$ cat src/rtl/buttfly_pkg.sv
// rtl/buttfly_pkg.sv - shared constants, state type and operand packing for the butterfly pair feeder
package buttfly_pkg;

    localparam int W_DEF      = 4;
    localparam int STRIDE_DEF = 4;

    typedef enum logic {
        FILL = 1'b0,
        PAIR = 1'b1
    } state_t;

    // a lands in the low half so that pi0 = a[0] at the butterfly
    function automatic logic [2*W_DEF-1:0] pack_pair(input logic [W_DEF-1:0] a,
                                                     input logic [W_DEF-1:0] b);
        return {b, a};
    endfunction

endpackage

$ cat src/rtl/buttfly_pair_buf.sv
// rtl/buttfly_pair_buf.sv - first-half sample store, sync write / async read on a shared index
module buttfly_pair_buf
    import buttfly_pkg::*;
#(
    parameter int W      = W_DEF,
    parameter int STRIDE = STRIDE_DEF
) (
    input  logic                      clk,
    input  logic                      wr_en,
    input  logic [$clog2(STRIDE)-1:0] idx,
    input  logic [W-1:0]              wr_data,
    output logic [W-1:0]              rd_data
);

    logic [W-1:0] mem [STRIDE];

    always_ff @(posedge clk) begin
        if (wr_en) begin
            mem[idx] <= wr_data;
        end
    end

    assign rd_data = mem[idx];

endmodule

$ cat src/rtl/buttfly_pair_feeder.sv
// rtl/buttfly_pair_feeder.sv - pairs sample k with k+STRIDE into a registered operand word
module buttfly_pair_feeder
    import buttfly_pkg::*;
#(
    parameter int W      = W_DEF,
    parameter int STRIDE = STRIDE_DEF
) (
    input  logic           clk,
    input  logic           rst_n,
    input  logic           in_valid,
    output logic           in_ready,
    input  logic [W-1:0]   in_data,
    output logic           out_valid,
    input  logic           out_ready,
    output logic [2*W-1:0] out_pi,
    output logic           blk_done
);

    localparam int            IW       = $clog2(STRIDE);
    localparam logic [IW-1:0] IDX_LAST = IW'(STRIDE - 1);

    state_t        state;
    logic [IW-1:0] idx;
    logic [W-1:0]  rd_data;
    logic          in_xfer;

    // FILL never stalls: the held pair can drain while the next block fills
    assign in_ready = (state == FILL) || !out_valid || out_ready;
    assign in_xfer  = in_valid && in_ready;

    buttfly_pair_buf #(
        .W      (W),
        .STRIDE (STRIDE)
    ) u_buf (
        .clk     (clk),
        .wr_en   (in_xfer && (state == FILL)),
        .idx     (idx),
        .wr_data (in_data),
        .rd_data (rd_data)
    );

    always_ff @(posedge clk or negedge rst_n) begin
        if (!rst_n) begin
            state     <= FILL;
            idx       <= '0;
            out_valid <= 1'b0;
            out_pi    <= '0;
            blk_done  <= 1'b0;
        end else begin
            blk_done <= 1'b0;
            if (out_valid && out_ready) begin
                out_valid <= 1'b0;
            end
            if (in_xfer) begin
                idx <= idx + 1'b1;
                if (state == PAIR) begin
                    out_pi    <= pack_pair(rd_data, in_data);
                    out_valid <= 1'b1;
                    if (idx == IDX_LAST) begin
                        state    <= FILL;
                        blk_done <= 1'b1;
                    end
                end else if (idx == IDX_LAST) begin
                    state <= PAIR;
                end
            end
        end
    end

endmodule

$ cat config.mk
export PLATFORM = asap7
export DESIGN_NAME = buttfly_pair_feeder
export DESIGN_NICKNAME = d
export VERILOG_FILES = /design/src/rtl/buttfly_pkg.sv /design/src/rtl/buttfly_pair_buf.sv /design/src/rtl/buttfly_pair_feeder.sv
export SDC_FILE = /design/constraint.sdc
export NUM_CORES = 1
export LEC_CHECK = 0
export BUFFER_PORTS_ARGS = -buffer_cell BUFx4_ASAP7_75t_R
export CAP_MARGIN = 20
export CORE_UTILIZATION = 58
export CORNER = BC
export DETAILED_ROUTE_END_ITERATION = 8
export GPL_ROUTABILITY_DRIVEN = 1
export PLACE_DENSITY = 0.81
export SETUP_SLACK_MARGIN = 10.0
export SLEW_MARGIN = 20
export SYNTH_ARGS = -nofsm -noshare
export SYNTH_HDL_FRONTEND = slang
export SYNTH_SLANG_ARGS = --single-unit
$ cat constraint.sdc
# times in ps, capacitances in fF
create_clock -name clk -period 200 [get_ports clk]
set_clock_uncertainty 10 [all_clocks]
set_input_delay 50 -clock clk [delete_from_list [all_inputs] [get_ports clk]]
set_output_delay 50 -clock clk [all_outputs]
set_load 2 [all_outputs]
==> report_table.html, run 1 <==
<table>
<tr><th>Metric</th><th>Value</th></tr>
<tr><th colspan="2">Critical path</th></tr>
<tr><td>Crit path arrival time</td><td>127 ps</td></tr>
<tr><td>Critical Path Start Type</td><td>register</td></tr>
<tr><td>Crit Path Category</td><td>reg -&gt; out</td></tr>
<tr><td>Worst EP required</td><td>140 ps</td></tr>
<tr><td>Capturing element type of the critical path</td><td>output port</td></tr>
<tr><td>End point of the critical path</td><td>in_ready</td></tr>
<tr><td>Startpoint of the worst register-to-register path</td><td>state$_DFFE_PN0P_</td></tr>
<tr><td>Worst setup path start</td><td>out_valid$_DFF_PN0_</td></tr>
<tr><td>Setup slack of the most critical reg-to-reg path</td><td>17 ps</td></tr>
<tr><td>R2r endpoint</td><td>out_pi[1]$_DFFE_PN0P_</td></tr>
<tr><td>Worst-path fanout max</td><td>2</td></tr>
<tr><td>Length in cells of the worst reg-to-reg path</td><td>4</td></tr>
<tr><th colspan="2">Power and ir drop</th></tr>
<tr><td>Highest ir drop seen on vdd</td><td>0.0104 V</td></tr>
<tr><td>Leakage power of the design</td><td>13.0 nW</td></tr>
<tr><td>Cell area power density</td><td>47200 nW/um^2</td></tr>
<tr><th colspan="2">CTS</th></tr>
<tr><td>Total clock buffers created by CTS</td><td>5</td></tr>
<tr><td>Clock slew seen by the registers of the worst setup and hold paths</td><td>21 ps</td></tr>
<tr><td>Worst skew pair latency</td><td>37 ps</td></tr>
<tr><td>Buffer cell driving the clock tree root</td><td>BUFx2_ASAP7_75t_R</td></tr>
<tr><td>Buffers from clock root to sink, at most</td><td>2</td></tr>
<tr><td>Clock tree sinks</td><td>29</td></tr>
<tr><td>CTS tree</td><td>built</td></tr>
<tr><td>H-tree depth</td><td>2</td></tr>
<tr><th colspan="2">Placed design</th></tr>
<tr><td>Hpwl dp</td><td>264 microns</td></tr>
<tr><td>Placed Cells incl. Taps</td><td>215</td></tr>
<tr><td>Buffers on Ports</td><td>18</td></tr>
<tr><td>GPL Wtd Cong</td><td>0.460</td></tr>
<tr><td>Worst slack at placement</td><td>21.3 ps</td></tr>
<tr><th colspan="2">Timing</th></tr>
<tr><td>Fin. max-slew vios</td><td>0</td></tr>
<tr><td>Hold_ws</td><td>12.2 ps</td></tr>
<tr><td>Total negative slack</td><td>0 ps</td></tr>
<tr><td>Total of endpoints with negative setup slack in the final report</td><td>0</td></tr>
<tr><td>Endpoints failing hold</td><td>0</td></tr>
<tr><td>Post-layout min period</td><td>187 ps</td></tr>
<tr><td>Unrepaired setup endpoints after global routing</td><td>yes</td></tr>
<tr><td>Setup ws final</td><td>13.0 ps</td></tr>
<tr><td>Slew of the pin with the lowest slew margin</td><td>80.6 ps</td></tr>
<tr><td>Share of the clock period used by the worst path after layout</td><td>0.935</td></tr>
<tr><td>Max-slew headroom</td><td>0.748</td></tr>
<tr><td>Maximum operating frequency</td><td>5.35 GHz</td></tr>
<tr><th colspan="2">Global routing</th></tr>
<tr><td>Highest-utilization routing layer at the global route stage</td><td>M2</td></tr>
<tr><td>Overall overflow remaining after global route</td><td>0</td></tr>
<tr><td>M3 usage</td><td>0.138</td></tr>
<tr><td>Global-route wire length before repair</td><td>598 microns</td></tr>
<tr><td>GR Util All Layers</td><td>0.0728</td></tr>
<tr><td>Maximum number of pins on one net before global-route repair</td><td>17</td></tr>
<tr><td>Via count of the first global-routing pass</td><td>1337</td></tr>
<tr><td>M2 demand-to-capacity share in global routing</td><td>0.158</td></tr>
<tr><td>M4 routing resource usage after global routing</td><td>0.0327</td></tr>
<tr><th colspan="2">Synthesis</th></tr>
<tr><td>Main combinational cell family by area after synthesis</td><td>compound AO/OA/AOI/OAI gates</td></tr>
<tr><td>#FFs+latches synth</td><td>29</td></tr>
<tr><td>Cells after Synth</td><td>148</td></tr>
<tr><td>Ys Warns</td><td>2</td></tr>
<tr><td>Compound-Gate Fraction of Synth Area</td><td>0.225</td></tr>
<tr><td>Simple-gate area share of the yosys netlist</td><td>0.196</td></tr>
<tr><td>Post-Synthesis Cell Area</td><td>21.3 sq um</td></tr>
<tr><td>Number of distinct library cells after synthesis</td><td>28</td></tr>
<tr><td>Adder-cell area share of the yosys netlist</td><td>0</td></tr>
<tr><td>Sequential fraction of the synthesis area</td><td>0.451</td></tr>
<tr><td>Mean post-synth cell area</td><td>0.144 sq um</td></tr>
<tr><td>Xor-xnor portion of the synthesized cell area</td><td>0.0164</td></tr>
<tr><th colspan="2">Layout</th></tr>
<tr><td>Final cell count without fillers</td><td>228</td></tr>
<tr><td>Number of fillers in the final layout</td><td>174</td></tr>
<tr><td>Area growth from synthesis to layout</td><td>18.4%</td></tr>
<tr><td>Combined flip-flop and latch cell area</td><td>9.59 sq um</td></tr>
<tr><td>Antenna cell count</td><td>0</td></tr>
<tr><td>Proportion of layout cells with a drive suffix above 1</td><td>0.348</td></tr>
<tr><td>Most common library cell in the layout ignoring fill and taps</td><td>INVx1_ASAP7_75t_R</td></tr>
<tr><td>Most frequent cells in the layout</td><td>24 x INVx1_ASAP7_75t_R, 17 x BUFx4_ASAP7_75t_R, 16 x AO21x1_ASAP7_75t_R, 16 x DFFHQNx1_ASAP7_75t_R</td></tr>
<tr><td>Final core utilization</td><td>0.708</td></tr>
<tr><td>Layout net count</td><td>191</td></tr>
<tr><td>Area of combinational cells with multiple inputs</td><td>9.30 sq um</td></tr>
<tr><th colspan="2">Die</th></tr>
<tr><td>Area inside the core boundary</td><td>35.6 sq um</td></tr>
<tr><td>Initial core utilization</td><td>0.598</td></tr>
<tr><td>X dimension of the die</td><td>8.06 microns</td></tr>
<tr><td>Number of cell rows</td><td>22</td></tr>
<tr><td>Total Die Area</td><td>64.9 sq um</td></tr>
<tr><td>Die span in y</td><td>8.06 microns</td></tr>
<tr><td>Number of primary I/O pins</td><td>19</td></tr>
<tr><th colspan="2">Detailed routing</th></tr>
<tr><td>Aggregate routed wire length</td><td>354 microns</td></tr>
<tr><td>Final routed wire length divided by cell count</td><td>1.55 microns</td></tr>
<tr><td>M3 Wirelength</td><td>167 microns</td></tr>
<tr><td>Vias per Instance</td><td>6.21</td></tr>
<tr><td>M2 routed wirelength after detailed routing</td><td>134 microns</td></tr>
<tr><td>Via count</td><td>1416</td></tr>
<tr><td>Post-route antenna net violation count</td><td>0</td></tr>
<tr><td>Drt pass-1 iters</td><td>2</td></tr>
<tr><td>Number of DRC markers in iteration 0</td><td>26</td></tr>
<tr><td>M4 wirelength from detailed routing</td><td>38 microns</td></tr>
<tr><td>Post-route DRC violation count</td><td>0</td></tr>
<tr><th colspan="2">Worst hold path</th></tr>
<tr><td>Hold WC Path Type</td><td>in -&gt; async</td></tr>
<tr><th colspan="2">Run</th></tr>
<tr><td>Max-cap viol count</td><td>0</td></tr>
<tr><th colspan="2">Outcome</th></tr>
<tr><td>Outcome</td><td>finished clean</td></tr>
</table>
## state kept, by name (all words and copies together), names as in the netlist
signal / flops
u_buf.mem: 16
idx: 2
out_valid: 1
out_pi: 8
blk_done: 1
state: 1
## layout make-up
cell class,count,share of cell area
inverters,26,0.0463
clock inverters,2,0.00579
flip-flops and latches,29,0.381
tie cells,13,0.0226
repair buffers,26,0.101
multi-input cells,82,0.369
well taps,44,0.0509
clock buffers,6,0.0237
## per-stage QoR
step,power [W],area [sq um]
detailed placement,0.00102,24.0
global placement,0.00101,24.0
global route,0.00123,25.2
floorplan,0.000938,21.8
CTS,0.00119,25.0
finish,0.00119,25.2
## worst max-delay path: stages (launching register included)
cell                     delay (ps)
DFFASRHQNx1_ASAP7_75t_R          46
OR3x1_ASAP7_75t_R                27
BUFx4f_ASAP7_75t_R               16
## worst min path at each step
stage,slack (ps),to,startpoint,depth (start not counted)
floorplan,23,blk_done$_DFF_PN0_,rst_n,0
finish,12,state$_DFFE_PN0P_,rst_n,2
detailed placement,27,u_buf.mem[1][2]$_DFFE_PP_,u_buf.mem[1][2]$_DFFE_PP_,1
CTS,0.2,idx[1]$_DFFE_PN0P_,rst_n,1
global route,11,idx[0]$_DFFE_PN0P_,rst_n,2
global placement,26,u_buf.mem[1][2]$_DFFE_PP_,u_buf.mem[1][2]$_DFFE_PP_,1
## power breakdown
group | switching, W | internal, W
logic | 0.000275 | 0.000300
registers | 0.0000659 | 0.000394
clock network | 0.0000813 | 0.0000724
total | 0.000422 | 0.000766
## timing repair
action | in CTS | in global routing
setup buffers | 3 | 1
setup endpoints to repair | 1 | 2
pin swaps | 1 | 1
endpoints found under the hold margin | 0 | 5
gates resized for setup | 1 | 0
hold buffers | 0 | 1
## routing by layer
layer / share of wire / vias up
M7: 0 / -
M4: 0.11 / 17
M3: 0.47 / 80
M5: 0.037 / 0
M2: 0.38 / 774
M1: - / 545
M6: 0 / 0
## cell families (layout without fill, tap and decap cells)
logic type      after synthesis  count (layout)
compound gates               38              38
xor+xnor                      2               2
simple gates                 42              42
flops                        29              29
buf+inv                      36              60
other cells                   1              13
## synthesized netlist by cell type (all sizes together)
cell type  instances  area, sq um
AND2               2        0.175
AND3              10        0.875
AND4               9        0.977
AO21              19         1.71
AO31               4        0.933
AOI21              2        0.233
BUF               10         1.18
DFFASRHQN         13         4.93
DFFHQN            16         4.67
INV               26         1.17
NAND2             11        0.962
NAND3              1        0.292
NOR2               6        0.525
OA21               1        0.102
OA211              8        0.933
OA31               4        0.875
OR2                1        0.175
OR3                1       0.0875
OR4                1        0.102
TIEHI              1       0.0437
XNOR2              2        0.350
Note: power is estimated with default switching activity, not from simulation.
==> inputs of run 2 (changes only) <==
--- a/config.mk
+++ b/config.mk
@@ -7,13 +7,15 @@
 export LEC_CHECK = 0
 export BUFFER_PORTS_ARGS = -buffer_cell BUFx4_ASAP7_75t_R
 export CAP_MARGIN = 20
-export CORE_UTILIZATION = 58
+export CORE_UTILIZATION = 62
 export CORNER = BC
 export DETAILED_ROUTE_END_ITERATION = 8
 export GPL_ROUTABILITY_DRIVEN = 1
-export PLACE_DENSITY = 0.81
+export PLACE_DENSITY = 0.86
 export SETUP_SLACK_MARGIN = 10.0
 export SLEW_MARGIN = 20
 export SYNTH_ARGS = -nofsm -noshare
 export SYNTH_HDL_FRONTEND = slang
+export SYNTH_HIERARCHICAL = 1
+export SYNTH_MINIMUM_KEEP_SIZE = 0
 export SYNTH_SLANG_ARGS = --single-unit
==> constraint.sdc (replaced) <==
# times in ps, capacitances in fF
create_clock -name clk -period 230 [get_ports clk]
set_clock_uncertainty 10 [all_clocks]
set_input_delay 57.5 -clock clk [delete_from_list [all_inputs] [get_ports clk]]
set_output_delay 57.5 -clock clk [all_outputs]
set_load 2 [all_outputs]
==> run 2 against run 1 <==
  * Synthesized cell count is 4.7% higher
  * Critical endpoint unchanged
  * Highest routed layer unchanged
  * Non-clock buffer count down 6
  * Largest power group unchanged
  * Clock-buffer cell count unchanged
  * Die area down 8.1%
  * Combinational power shrank 13%
==> report_table.html, run 2 <==
<table>
<tr><th>Metric</th><th>Value</th></tr>
<tr><th colspan="2">Placed design</th></tr>
<tr><td>Placed Cells incl. Taps</td><td>219 (+1.9%)</td></tr>
<tr><td>GPL Wtd Cong</td><td>0.468 (+1.9%)</td></tr>
<tr><td>Buffers on Ports</td><td>18 (unchanged)</td></tr>
<tr><td>Hpwl dp</td><td>265 microns (+0.26%)</td></tr>
<tr><th colspan="2">Synthesis</th></tr>
<tr><td>Dominant cell by count in the synthesized netlist</td><td>INVx1_ASAP7_75t_R</td></tr>
<tr><td>Post-Synthesis Cell Area</td><td>20.3 sq um (-4.6%)</td></tr>
<tr><td>Xor-xnor portion of the synthesized cell area</td><td>0.00861 (-0.00782)</td></tr>
<tr><td>Mean post-synth cell area</td><td>0.131 sq um (-8.9%)</td></tr>
<tr><td>Fraction of synthesized cell area taken by the top area cell type</td><td>0.243 (+0.0111)</td></tr>
<tr><td>Cells after Synth</td><td>155 (+4.7%)</td></tr>
<tr><td>Main combinational cell family by area after synthesis</td><td>simple AND/OR/NAND/NOR gates</td></tr>
<tr><td>Commonest register cell after synthesis</td><td>DFFHQNx1_ASAP7_75t_R</td></tr>
<tr><td>#FFs+latches synth</td><td>29 (unchanged)</td></tr>
<tr><td>Sequential fraction of the synthesis area</td><td>0.472 (+0.0217)</td></tr>
<tr><td>Most numerous cell types in the synthesized netlist</td><td>30 x INVx1_ASAP7_75t_R, 16 x DFFHQNx1_ASAP7_75t_R, 13 x DFFASRHQNx1_ASAP7_75t_R, 13 x OA21x2_ASAP7_75t_R</td></tr>
<tr><td>Simple-gate area share of the yosys netlist</td><td>0.214 (+0.0180)</td></tr>
<tr><td>Leading area contributor after synthesis</td><td>DFFASRHQNx1_ASAP7_75t_R</td></tr>
<tr><td>Fraction of registers with async set/reset</td><td>0.448 (unchanged)</td></tr>
<tr><td>Ys Warns</td><td>33 (+31)</td></tr>
<tr><td>Compound-Gate Fraction of Synth Area</td><td>0.197 (-0.0272)</td></tr>
<tr><td>Leading cell types by total area after synthesis</td><td>DFFASRHQNx1_ASAP7_75t_R 24%, DFFHQNx1_ASAP7_75t_R 23%, OA21x2_ASAP7_75t_R 6.5%, INVx1_ASAP7_75t_R 6.5%, AND4x1_ASAP7_75t_R 6.0%</td></tr>
<tr><td>Number of distinct library cells after synthesis</td><td>25 (-11%)</td></tr>
<tr><td>Adder-cell area share of the yosys netlist</td><td>0 (unchanged)</td></tr>
<tr><th colspan="2">Power and ir drop</th></tr>
<tr><td>Highest ir drop seen on vdd</td><td>0.0219 V (+110%)</td></tr>
<tr><td>Cell area power density</td><td>41800 nW/um^2 (-11%)</td></tr>
<tr><td>Leakage power of the design</td><td>12.1 nW (-7.3%)</td></tr>
<tr><th colspan="2">Detailed routing</th></tr>
<tr><td>Post-route antenna net violation count</td><td>0 (unchanged)</td></tr>
<tr><td>M2 routed wirelength after detailed routing</td><td>118 microns (-12%)</td></tr>
<tr><td>Via count</td><td>1408 (-0.56%)</td></tr>
<tr><td>Final routed wire length divided by cell count</td><td>1.47 microns (-5.2%)</td></tr>
<tr><td>Post-route DRC violation count</td><td>0 (unchanged)</td></tr>
<tr><td>Number of DRC markers in iteration 0</td><td>37 (+42%)</td></tr>
<tr><td>Top layer reached by signal wires</td><td>M5</td></tr>
<tr><td>M4 wirelength from detailed routing</td><td>33 microns (-13%)</td></tr>
<tr><td>Drt pass-1 iters</td><td>2 (unchanged)</td></tr>
<tr><td>M3 Wirelength</td><td>163 microns (-2.4%)</td></tr>
<tr><td>Vias per Instance</td><td>6.20 (-0.13%)</td></tr>
<tr><td>Aggregate routed wire length</td><td>334 microns (-5.6%)</td></tr>
<tr><th colspan="2">Die</th></tr>
<tr><td>Number of primary I/O pins</td><td>19 (unchanged)</td></tr>
<tr><td>Total Die Area</td><td>59.6 sq um (-8.1%)</td></tr>
<tr><td>Area inside the core boundary</td><td>30.6 sq um (-14%)</td></tr>
<tr><td>Initial core utilization</td><td>0.663 (+0.0655)</td></tr>
<tr><td>Die span in y</td><td>7.72 microns (-4.2%)</td></tr>
<tr><td>Number of cell rows</td><td>20 (-9.1%)</td></tr>
<tr><td>X dimension of the die</td><td>7.72 microns (-4.2%)</td></tr>
<tr><th colspan="2">Global routing</th></tr>
<tr><td>GR Util All Layers</td><td>0.0753 (+0.00245)</td></tr>
<tr><td>Global-route wire length before repair</td><td>552 microns (-7.7%)</td></tr>
<tr><td>Via count of the first global-routing pass</td><td>1274 (-4.7%)</td></tr>
<tr><td>Overall overflow remaining after global route</td><td>0 (unchanged)</td></tr>
<tr><td>Maximum number of pins on one net before global-route repair</td><td>32 (+15)</td></tr>
<tr><th colspan="2">CTS</th></tr>
<tr><td>Buffers from clock root to sink, at most</td><td>2 (unchanged)</td></tr>
<tr><td>Number of buffers inserted to repair setup after CTS</td><td>0 (-3)</td></tr>
<tr><td>Cts-stage hold buffer count</td><td>0 (unchanged)</td></tr>
<tr><td>Total clock buffers created by CTS</td><td>5 (unchanged)</td></tr>
<tr><td>Clock tree sinks</td><td>29 (unchanged)</td></tr>
<tr><td>PostCTS Resize Cnt</td><td>0 (-1)</td></tr>
<tr><td>Clock slew seen by the registers of the worst setup and hold paths</td><td>19 ps (-3 ps)</td></tr>
<tr><td>Worst skew pair latency</td><td>36 ps (-2 ps)</td></tr>
<tr><td>Buffer cell driving the clock tree root</td><td>BUFx2_ASAP7_75t_R</td></tr>
<tr><td>H-tree depth</td><td>2 (unchanged)</td></tr>
<tr><td>CTS tree</td><td>built</td></tr>
<tr><th colspan="2">Timing</th></tr>
<tr><td>Share of the clock period used by the worst path after layout</td><td>0.922</td></tr>
<tr><td>Max-slew headroom</td><td>0.804 (+0.0556)</td></tr>
<tr><td>Fin. max-slew vios</td><td>0 (unchanged)</td></tr>
<tr><td>Post-layout min period</td><td>212 ps</td></tr>
<tr><td>Slew of the pin with the lowest slew margin</td><td>62.8 ps (-17.8 ps)</td></tr>
<tr><td>Maximum operating frequency</td><td>4.71 GHz</td></tr>
<tr><td>Unrepaired setup endpoints after global routing</td><td>no</td></tr>
<tr><td>Endpoints failing hold</td><td>0 (unchanged)</td></tr>
<tr><td>Total negative slack</td><td>0 ps (unchanged)</td></tr>
<tr><td>Total of endpoints with negative setup slack in the final report</td><td>0 (unchanged)</td></tr>
<tr><td>Hold_ws</td><td>10.7 ps (-1.53 ps)</td></tr>
<tr><th colspan="2">Outcome</th></tr>
<tr><td>Outcome</td><td>finished clean</td></tr>
<tr><th colspan="2">Critical path</th></tr>
<tr><td>Worst EP required</td><td>163 ps (+22 ps)</td></tr>
<tr><td>R2r endpoint</td><td>out_pi[2]$_DFFE_PN0P_</td></tr>
<tr><td>Length in cells of the worst reg-to-reg path</td><td>8 (+4)</td></tr>
<tr><td>Crit path arrival time</td><td>145 ps (+18 ps)</td></tr>
<tr><td>Startpoint of the worst register-to-register path</td><td>idx[1]$_DFFE_PN0P_</td></tr>
<tr><td>Critical Path Start Type</td><td>register</td></tr>
<tr><td>Crit Path Category</td><td>reg -&gt; out</td></tr>
<tr><td>Setup slack of the most critical reg-to-reg path</td><td>32 ps (+15 ps)</td></tr>
<tr><td>Worst-path fanout max</td><td>5 (+3)</td></tr>
<tr><td>Capturing element type of the critical path</td><td>output port</td></tr>
<tr><th colspan="2">Layout</th></tr>
<tr><td>Most common library cell in the layout ignoring fill and taps</td><td>INVx1_ASAP7_75t_R</td></tr>
<tr><td>Layout net count</td><td>194 (+1.6%)</td></tr>
<tr><td>Most frequent cells in the layout</td><td>32 x INVx1_ASAP7_75t_R, 18 x BUFx4_ASAP7_75t_R, 16 x DFFHQNx1_ASAP7_75t_R</td></tr>
<tr><td>Largest reg by FF count</td><td>u_buf/mem</td></tr>
<tr><td>Max FFs per register</td><td>16 (unchanged)</td></tr>
<tr><td>Proportion of layout cells with a drive suffix above 1</td><td>0.305 (-0.0430)</td></tr>
<tr><td>Top flop regs</td><td>u_buf/mem: 16 flops, out_pi: 8 flops, idx: 2 flops</td></tr>
<tr><td>Antenna cell count</td><td>0 (unchanged)</td></tr>
<tr><td>Final cell count without fillers</td><td>227 (-0.44%)</td></tr>
<tr><td>Number of fillers in the final layout</td><td>153 (-12%)</td></tr>
<tr><td>Area growth from synthesis to layout</td><td>17.0%</td></tr>
<tr><th colspan="2">Worst hold path</th></tr>
<tr><td>Hold WC Path Type</td><td>in -&gt; async</td></tr>
<tr><th colspan="2">Run</th></tr>
<tr><td>Max-cap viol count</td><td>0 (unchanged)</td></tr>
</table>
[run 2: changes by cell type in the layout (fill, tap and decap cells not counted), sizes merged, moves of 2 or more]
cell   change
OA21      +12
AND3       -7
BUF        -6
OR3        +6
AO31       -4
INV        +4
OA211      -4
OA31       -4
AND4       +3
OR4        +3
NAND2      -2
NOR2       +2
[run 2: per-layer routing]
metal,global-route usage,up-vias
M1,-,558
M2,0.160,734
M3,0.146,94
M4,0.0266,22
M5,0.0386,0
M6,0,0
M7,0,-
[run 2: cell type report]
cell class,count,area [sq um],area share
tie cells,13,0.569,0.0239
inverters,30,1.31,0.0552
multi-input cells,87,8.53,0.359
clock inverters,2,0.0875,0.00368
flip-flops and latches,29,9.59,0.404
well taps,40,1.17,0.0491
clock buffers,6,0.437,0.0184
repair buffers,20,2.07,0.0871
[run 2: cell families (layout without fill, tap and decap cells)]
| family | after synthesis | after routing |
|---|---|---|
| AO/OA/AOI/OAI | 40 | 40 |
| XOR/XNOR | 1 | 1 |
| buffers and inverters | 38 | 58 |
| flip-flops | 29 | 29 |
| other | 1 | 13 |
| AND/OR/NAND/NOR | 46 | 46 |
[run 2: how the worst max path moves through the flow]
stage                            startpoint                   endpoint  slack (ps)  cells past startpoint
after floorplan                    in_valid  u_buf/mem[3][0]$_DFFE_PP_          43                      7
after global placement             in_valid  u_buf/mem[3][1]$_DFFE_PP_          37                      5
after detailed placement           in_valid  u_buf/mem[3][2]$_DFFE_PP_          35                      5
after CTS                 state$_DFFE_PN0P_                   in_ready          17                      2
after global routing      state$_DFFE_PN0P_                   in_ready          12                      2
final                     state$_DFFE_PN0P_                   in_ready          18                      2
[run 2: metrics by stage]
| stage | utilization | cell area (sq um) | setup WS (ps) | power [W] |
|---|---|---|---|---|
| after detailed placement | 0.759 | 23.2 | 34.7 | 0.000902 |
| after global placement | 0.759 | 23.2 | 37.4 | 0.000892 |
| after global routing | 0.776 | 23.8 | 11.9 | 0.00103 |
| after floorplan | - | 20.8 | 43.0 | 0.000819 |
| after CTS | 0.776 | 23.8 | 16.8 | 0.000996 |
| final | 0.776 | 23.8 | 17.8 | 0.000994 |
[run 2: power breakdown]
part / internal (W) / switching, W
registers: 0.000344 / 0.0000521
logic: 0.000261 / 0.000240
clock network: 0.0000367 / 0.0000609
[run 2: critical path, cell delays in order (launching register included)]
cell	delay (ps)
DFFASRHQNx1_ASAP7_75t_R	56
OR3x2_ASAP7_75t_R	32
BUFx4_ASAP7_75t_R	21
==> inputs of run 3 (changes only) <==
--- a/config.mk
+++ b/config.mk
@@ -5,9 +5,10 @@
 export SDC_FILE = /design/constraint.sdc
 export NUM_CORES = 1
 export LEC_CHECK = 0
+export ABC_AREA = 1
 export BUFFER_PORTS_ARGS = -buffer_cell BUFx4_ASAP7_75t_R
 export CAP_MARGIN = 20
-export CORE_UTILIZATION = 62
+export CORE_UTILIZATION = 63
 export CORNER = BC
 export DETAILED_ROUTE_END_ITERATION = 8
 export GPL_ROUTABILITY_DRIVEN = 1
==> run 3 against run 2 <==
  * Global-route usage is 0.11 points lower
  * Synthesized area is 28% higher
  * Clock power is 23% higher
  * Critical endpoint unchanged
  * Routed wire length is 11% higher
==> report_table.html, run 3 <==
<table>
<tr><th>Metric</th><th>Value</th></tr>
<tr><th colspan="2">CTS</th></tr>
<tr><td>Buffer cell driving the clock tree root</td><td>BUFx2_ASAP7_75t_R</td></tr>
<tr><td>Buffers from clock root to sink, at most</td><td>2 (unchanged)</td></tr>
<tr><td>Clock slew seen by the registers of the worst setup and hold paths</td><td>21 ps (+2 ps)</td></tr>
<tr><td>PostCTS Resize Cnt</td><td>0 (unchanged)</td></tr>
<tr><td>Total clock buffers created by CTS</td><td>5 (unchanged)</td></tr>
<tr><td>Worst skew pair latency</td><td>37 ps (about the same)</td></tr>
<tr><td>Cts-stage hold buffer count</td><td>0 (unchanged)</td></tr>
<tr><td>Number of buffers inserted to repair setup after CTS</td><td>1 (+1)</td></tr>
<tr><td>Clock tree sinks</td><td>29 (unchanged)</td></tr>
<tr><td>CTS tree</td><td>built</td></tr>
<tr><td>H-tree depth</td><td>2 (unchanged)</td></tr>
<tr><th colspan="2">Worst hold path</th></tr>
<tr><td>Hold WC Path Type</td><td>in -&gt; async</td></tr>
<tr><th colspan="2">Timing</th></tr>
<tr><td>Max-slew headroom</td><td>0.788 (-0.0153)</td></tr>
<tr><td>Unrepaired setup endpoints after global routing</td><td>no</td></tr>
<tr><td>Total of endpoints with negative setup slack in the final report</td><td>0 (unchanged)</td></tr>
<tr><td>Maximum operating frequency</td><td>4.72 GHz (+0.11%)</td></tr>
<tr><td>Post-layout min period</td><td>212 ps (-0.227 ps)</td></tr>
<tr><td>Share of the clock period used by the worst path after layout</td><td>0.921 (-0.000986)</td></tr>
<tr><td>Total negative slack</td><td>0 ps (unchanged)</td></tr>
<tr><td>Hold_ws</td><td>9.67 ps (-1.02 ps)</td></tr>
<tr><td>Fin. max-slew vios</td><td>0 (unchanged)</td></tr>
<tr><td>Slew of the pin with the lowest slew margin</td><td>67.7 ps (+4.89 ps)</td></tr>
<tr><td>Endpoints failing hold</td><td>0 (unchanged)</td></tr>
<tr><th colspan="2">Critical path</th></tr>
<tr><td>Critical Path Start Type</td><td>register</td></tr>
<tr><td>Worst EP required</td><td>163 ps (about the same)</td></tr>
<tr><td>Critical-path top delay cell</td><td>DFFASRHQNx1_ASAP7_75t_R</td></tr>
<tr><td>Crit path arrival time</td><td>144 ps (about the same)</td></tr>
<tr><td>Capturing element type of the critical path</td><td>output port</td></tr>
<tr><td>Crit-path cells</td><td>NOR2x2, NAND2x1, BUFx4</td></tr>
<tr><td>Crit Path Category</td><td>reg -&gt; out</td></tr>
<tr><td>Worst-path fanout max</td><td>4 (-1)</td></tr>
<tr><td>Delay contributed by the slowest stage of the critical path</td><td>55 ps (about the same)</td></tr>
<tr><th colspan="2">Detailed routing</th></tr>
<tr><td>Via count</td><td>1541 (+9.4%)</td></tr>
<tr><td>M2 routed wirelength after detailed routing</td><td>145 microns (+23%)</td></tr>
<tr><td>Number of DRC markers in iteration 0</td><td>12 (-68%)</td></tr>
<tr><td>Aggregate routed wire length</td><td>372 microns (+11%)</td></tr>
<tr><td>Vias per Instance</td><td>5.50 (-11%)</td></tr>
<tr><td>Drt pass-1 iters</td><td>3 (+1)</td></tr>
<tr><td>Post-route antenna net violation count</td><td>0 (unchanged)</td></tr>
<tr><td>Post-route DRC violation count</td><td>0 (unchanged)</td></tr>
<tr><td>M4 wirelength from detailed routing</td><td>23 microns (-30%)</td></tr>
<tr><td>M3 Wirelength</td><td>193 microns (+18%)</td></tr>
<tr><td>Final routed wire length divided by cell count</td><td>1.33 microns (-9.7%)</td></tr>
<tr><th colspan="2">Synthesis</th></tr>
<tr><td>Most numerous cell types in the synthesized netlist</td><td>48 x NAND2x1_ASAP7_75t_R, 33 x INVx1_ASAP7_75t_R, 26 x OAI21x1_ASAP7_75t_R</td></tr>
<tr><td>Dominant cell by count in the synthesized netlist</td><td>NAND2x1_ASAP7_75t_R</td></tr>
<tr><td>Commonest register cell after synthesis</td><td>DFFHQNx1_ASAP7_75t_R</td></tr>
<tr><td>Fraction of registers with async set/reset</td><td>0.448 (unchanged)</td></tr>
<tr><td>Leading cell types by total area after synthesis</td><td>DFFASRHQNx1_ASAP7_75t_R 19%, DFFHQNx1_ASAP7_75t_R 18%, NAND2x1_ASAP7_75t_R 16%, OAI21x1_ASAP7_75t_R 12%, NAND3x1_ASAP7_75t_R 8.6%</td></tr>
<tr><td>Post-Synthesis Cell Area</td><td>26.0 sq um (+28%)</td></tr>
<tr><td>Sequential fraction of the synthesis area</td><td>0.369 (-0.103)</td></tr>
<tr><td>Ys Warns</td><td>33 (unchanged)</td></tr>
<tr><td>Fraction of synthesized cell area taken by the top area cell type</td><td>0.190 (-0.0530)</td></tr>
<tr><td>Number of distinct library cells after synthesis</td><td>24 (-4.0%)</td></tr>
<tr><td>Cells after Synth</td><td>197 (+27%)</td></tr>
<tr><td>Mean post-synth cell area</td><td>0.132 sq um (+0.65%)</td></tr>
<tr><td>Leading area contributor after synthesis</td><td>DFFASRHQNx1_ASAP7_75t_R</td></tr>
<tr><td>#FFs+latches synth</td><td>29 (unchanged)</td></tr>
<tr><th colspan="2">Layout</th></tr>
<tr><td>Max FFs per register</td><td>16 (unchanged)</td></tr>
<tr><td>Layout net count</td><td>241 (+24%)</td></tr>
<tr><td>Most common library cell in the layout ignoring fill and taps</td><td>NAND2x1_ASAP7_75t_R</td></tr>
<tr><td>Most frequent cells in the layout</td><td>48 x NAND2x1_ASAP7_75t_R, 33 x INVx1_ASAP7_75t_R, 26 x OAI21x1_ASAP7_75t_R, 18 x BUFx4_ASAP7_75t_R, 17 x NOR2x1_ASAP7_75t_R</td></tr>
<tr><td>Largest reg by FF count</td><td>u_buf/mem</td></tr>
<tr><td>Antenna cell count</td><td>0 (unchanged)</td></tr>
<tr><td>Proportion of layout cells with a drive suffix above 1</td><td>0.214 (-0.0911)</td></tr>
<tr><td>Area growth from synthesis to layout</td><td>15.0%</td></tr>
<tr><td>Top flop regs</td><td>u_buf/mem: 16 flops, out_pi: 8 flops, idx: 2 flops</td></tr>
<tr><th colspan="2">Die</th></tr>
<tr><td>Number of cell rows</td><td>23 (+15%)</td></tr>
<tr><td>Total Die Area</td><td>70.9 sq um (+19%)</td></tr>
<tr><td>Initial core utilization</td><td>0.657 (-0.00673)</td></tr>
<tr><td>X dimension of the die</td><td>8.42 microns (+9.0%)</td></tr>
<tr><td>Area inside the core boundary</td><td>39.6 sq um (+29%)</td></tr>
<tr><td>Number of primary I/O pins</td><td>19 (unchanged)</td></tr>
<tr><td>Die span in y</td><td>8.42 microns (+9.0%)</td></tr>
<tr><th colspan="2">Power and ir drop</th></tr>
<tr><td>Cell area power density</td><td>38800 nW/um^2 (-7.2%)</td></tr>
<tr><td>Leakage power of the design</td><td>15.9 nW (+31%)</td></tr>
<tr><td>Total power of the final layout</td><td>0.00116 W (+17%)</td></tr>
<tr><td>Highest ir drop seen on vdd</td><td>0.0118 V (-46%)</td></tr>
<tr><th colspan="2">Placed design</th></tr>
<tr><td>Hpwl dp</td><td>312 microns (+18%)</td></tr>
<tr><td>Buffers on Ports</td><td>18 (unchanged)</td></tr>
<tr><td>GPL Wtd Cong</td><td>0.483 (+3.0%)</td></tr>
<tr><th colspan="2">Global routing</th></tr>
<tr><td>Global-route wire length before repair</td><td>646 microns (+17%)</td></tr>
<tr><td>Maximum number of pins on one net before global-route repair</td><td>14 (-56%)</td></tr>
<tr><td>GR Util All Layers</td><td>0.0741 (-0.00112)</td></tr>
<tr><td>Via count of the first global-routing pass</td><td>1478 (+16%)</td></tr>
<tr><td>Overall overflow remaining after global route</td><td>0 (unchanged)</td></tr>
<tr><th colspan="2">Run</th></tr>
<tr><td>Max-cap viol count</td><td>0 (unchanged)</td></tr>
<tr><th colspan="2">Outcome</th></tr>
<tr><td>Outcome</td><td>finished clean</td></tr>
</table>
run 3: cell count changes after synthesis, moves of 8 or more:
cell | previous run | this run
NAND2x1_ASAP7_75t_R | 8 | 48
NAND3x1_ASAP7_75t_R | 0 | 14
OA21x2_ASAP7_75t_R | 13 | 0
NOR2x1_ASAP7_75t_R | 8 | 17
OAI21x1_ASAP7_75t_R | 1 | 26
AND4x1_ASAP7_75t_R | 12 | 0
AO21x2_ASAP7_75t_R | 8 | 0
AO21x1_ASAP7_75t_R | 12 | 2
run 3: report_power, final:
group	internal (W)	switching, W	total (W)
clock	0.0000523	0.0000682	0.000120
combinational	0.000241	0.000403	0.000644
sequential	0.000332	0.0000645	0.000397
run 3: critical path, delay by kind of cell, from the launching register on:
family	cells	cell delay [ps]
buffers and inverters	1	19
flip-flops	1	55
AND/OR/NAND/NOR	2	32
run 3: worst paths after layout:
check                                               start                   endpoint  slack [ps]  cells past startpoint
max in group asynchronous                           rst_n      out_pi[2]$_DFFE_PN0P_         188                      1
worst max-delay path                  out_valid$_DFF_PN0_                   in_ready          18                      3
worst min-delay path                                rst_n      out_pi[7]$_DFFE_PN0P_          10                      1
worst max register to register         idx[0]$_DFFE_PN0P_      out_pi[2]$_DFFE_PN0P_          33                      7
min in group clk                                 in_valid        out_valid$_DFF_PN0_          32                      2
worst min register to register  u_buf/mem[3][2]$_DFFE_PP_  u_buf/mem[3][2]$_DFFE_PP_          36                      3
run 3: cell families after synthesis:
kind of cell,Yosys count,share of synthesized area
and+or+nand+nor,89,0.370
buffers and inverters,46,0.112
AOI/OAI and AO/OA,29,0.128
DFF,29,0.369
xor gates and xnor gates,3,0.0191
other,1,0.00168
run 3: routing by layer:
layer / up-vias / track usage / part of all wire
M7: - / 0 / 0
M6: 0 / 0 / 0
M5: 0 / 0.0252 / 0.022
M4: 10 / 0.0306 / 0.062
M3: 48 / 0.154 / 0.52
M2: 840 / 0.153 / 0.39
M1: 643 / - / -
run 3: metrics by stage:
| step | cell area (sq um) | utilization | std cells | worst slack (ps) |
|---|---|---|---|---|
| 4_1_cts | 29.9 | 0.755 | 280 | 16.1 |
| 2_1_floorplan | 26.5 | - | 209 | 52.9 |
| 3_3_place_gp | 29.1 | 0.736 | 271 | 40.5 |
| 3_5_place_dp | 29.1 | 0.736 | 271 | 37.8 |
| 6_report | 29.9 | 0.755 | 280 | 18.1 |
| 5_1_grt | 29.9 | 0.755 | 280 | 12.5 |
run 3: area by class of cell:
class | instances | area [sq um]
Tie cell | 13 | 0.569
Timing Repair Buffer | 23 | 2.27
Multi-Input combinational cell | 121 | 13.4
Fill cell | 209 | 9.68
Clock buffer | 7 | 0.598
Tap cell | 46 | 1.34
Sequential cell | 29 | 9.59
Inverter | 40 | 2.00
Clock inverter | 1 | 0.0729
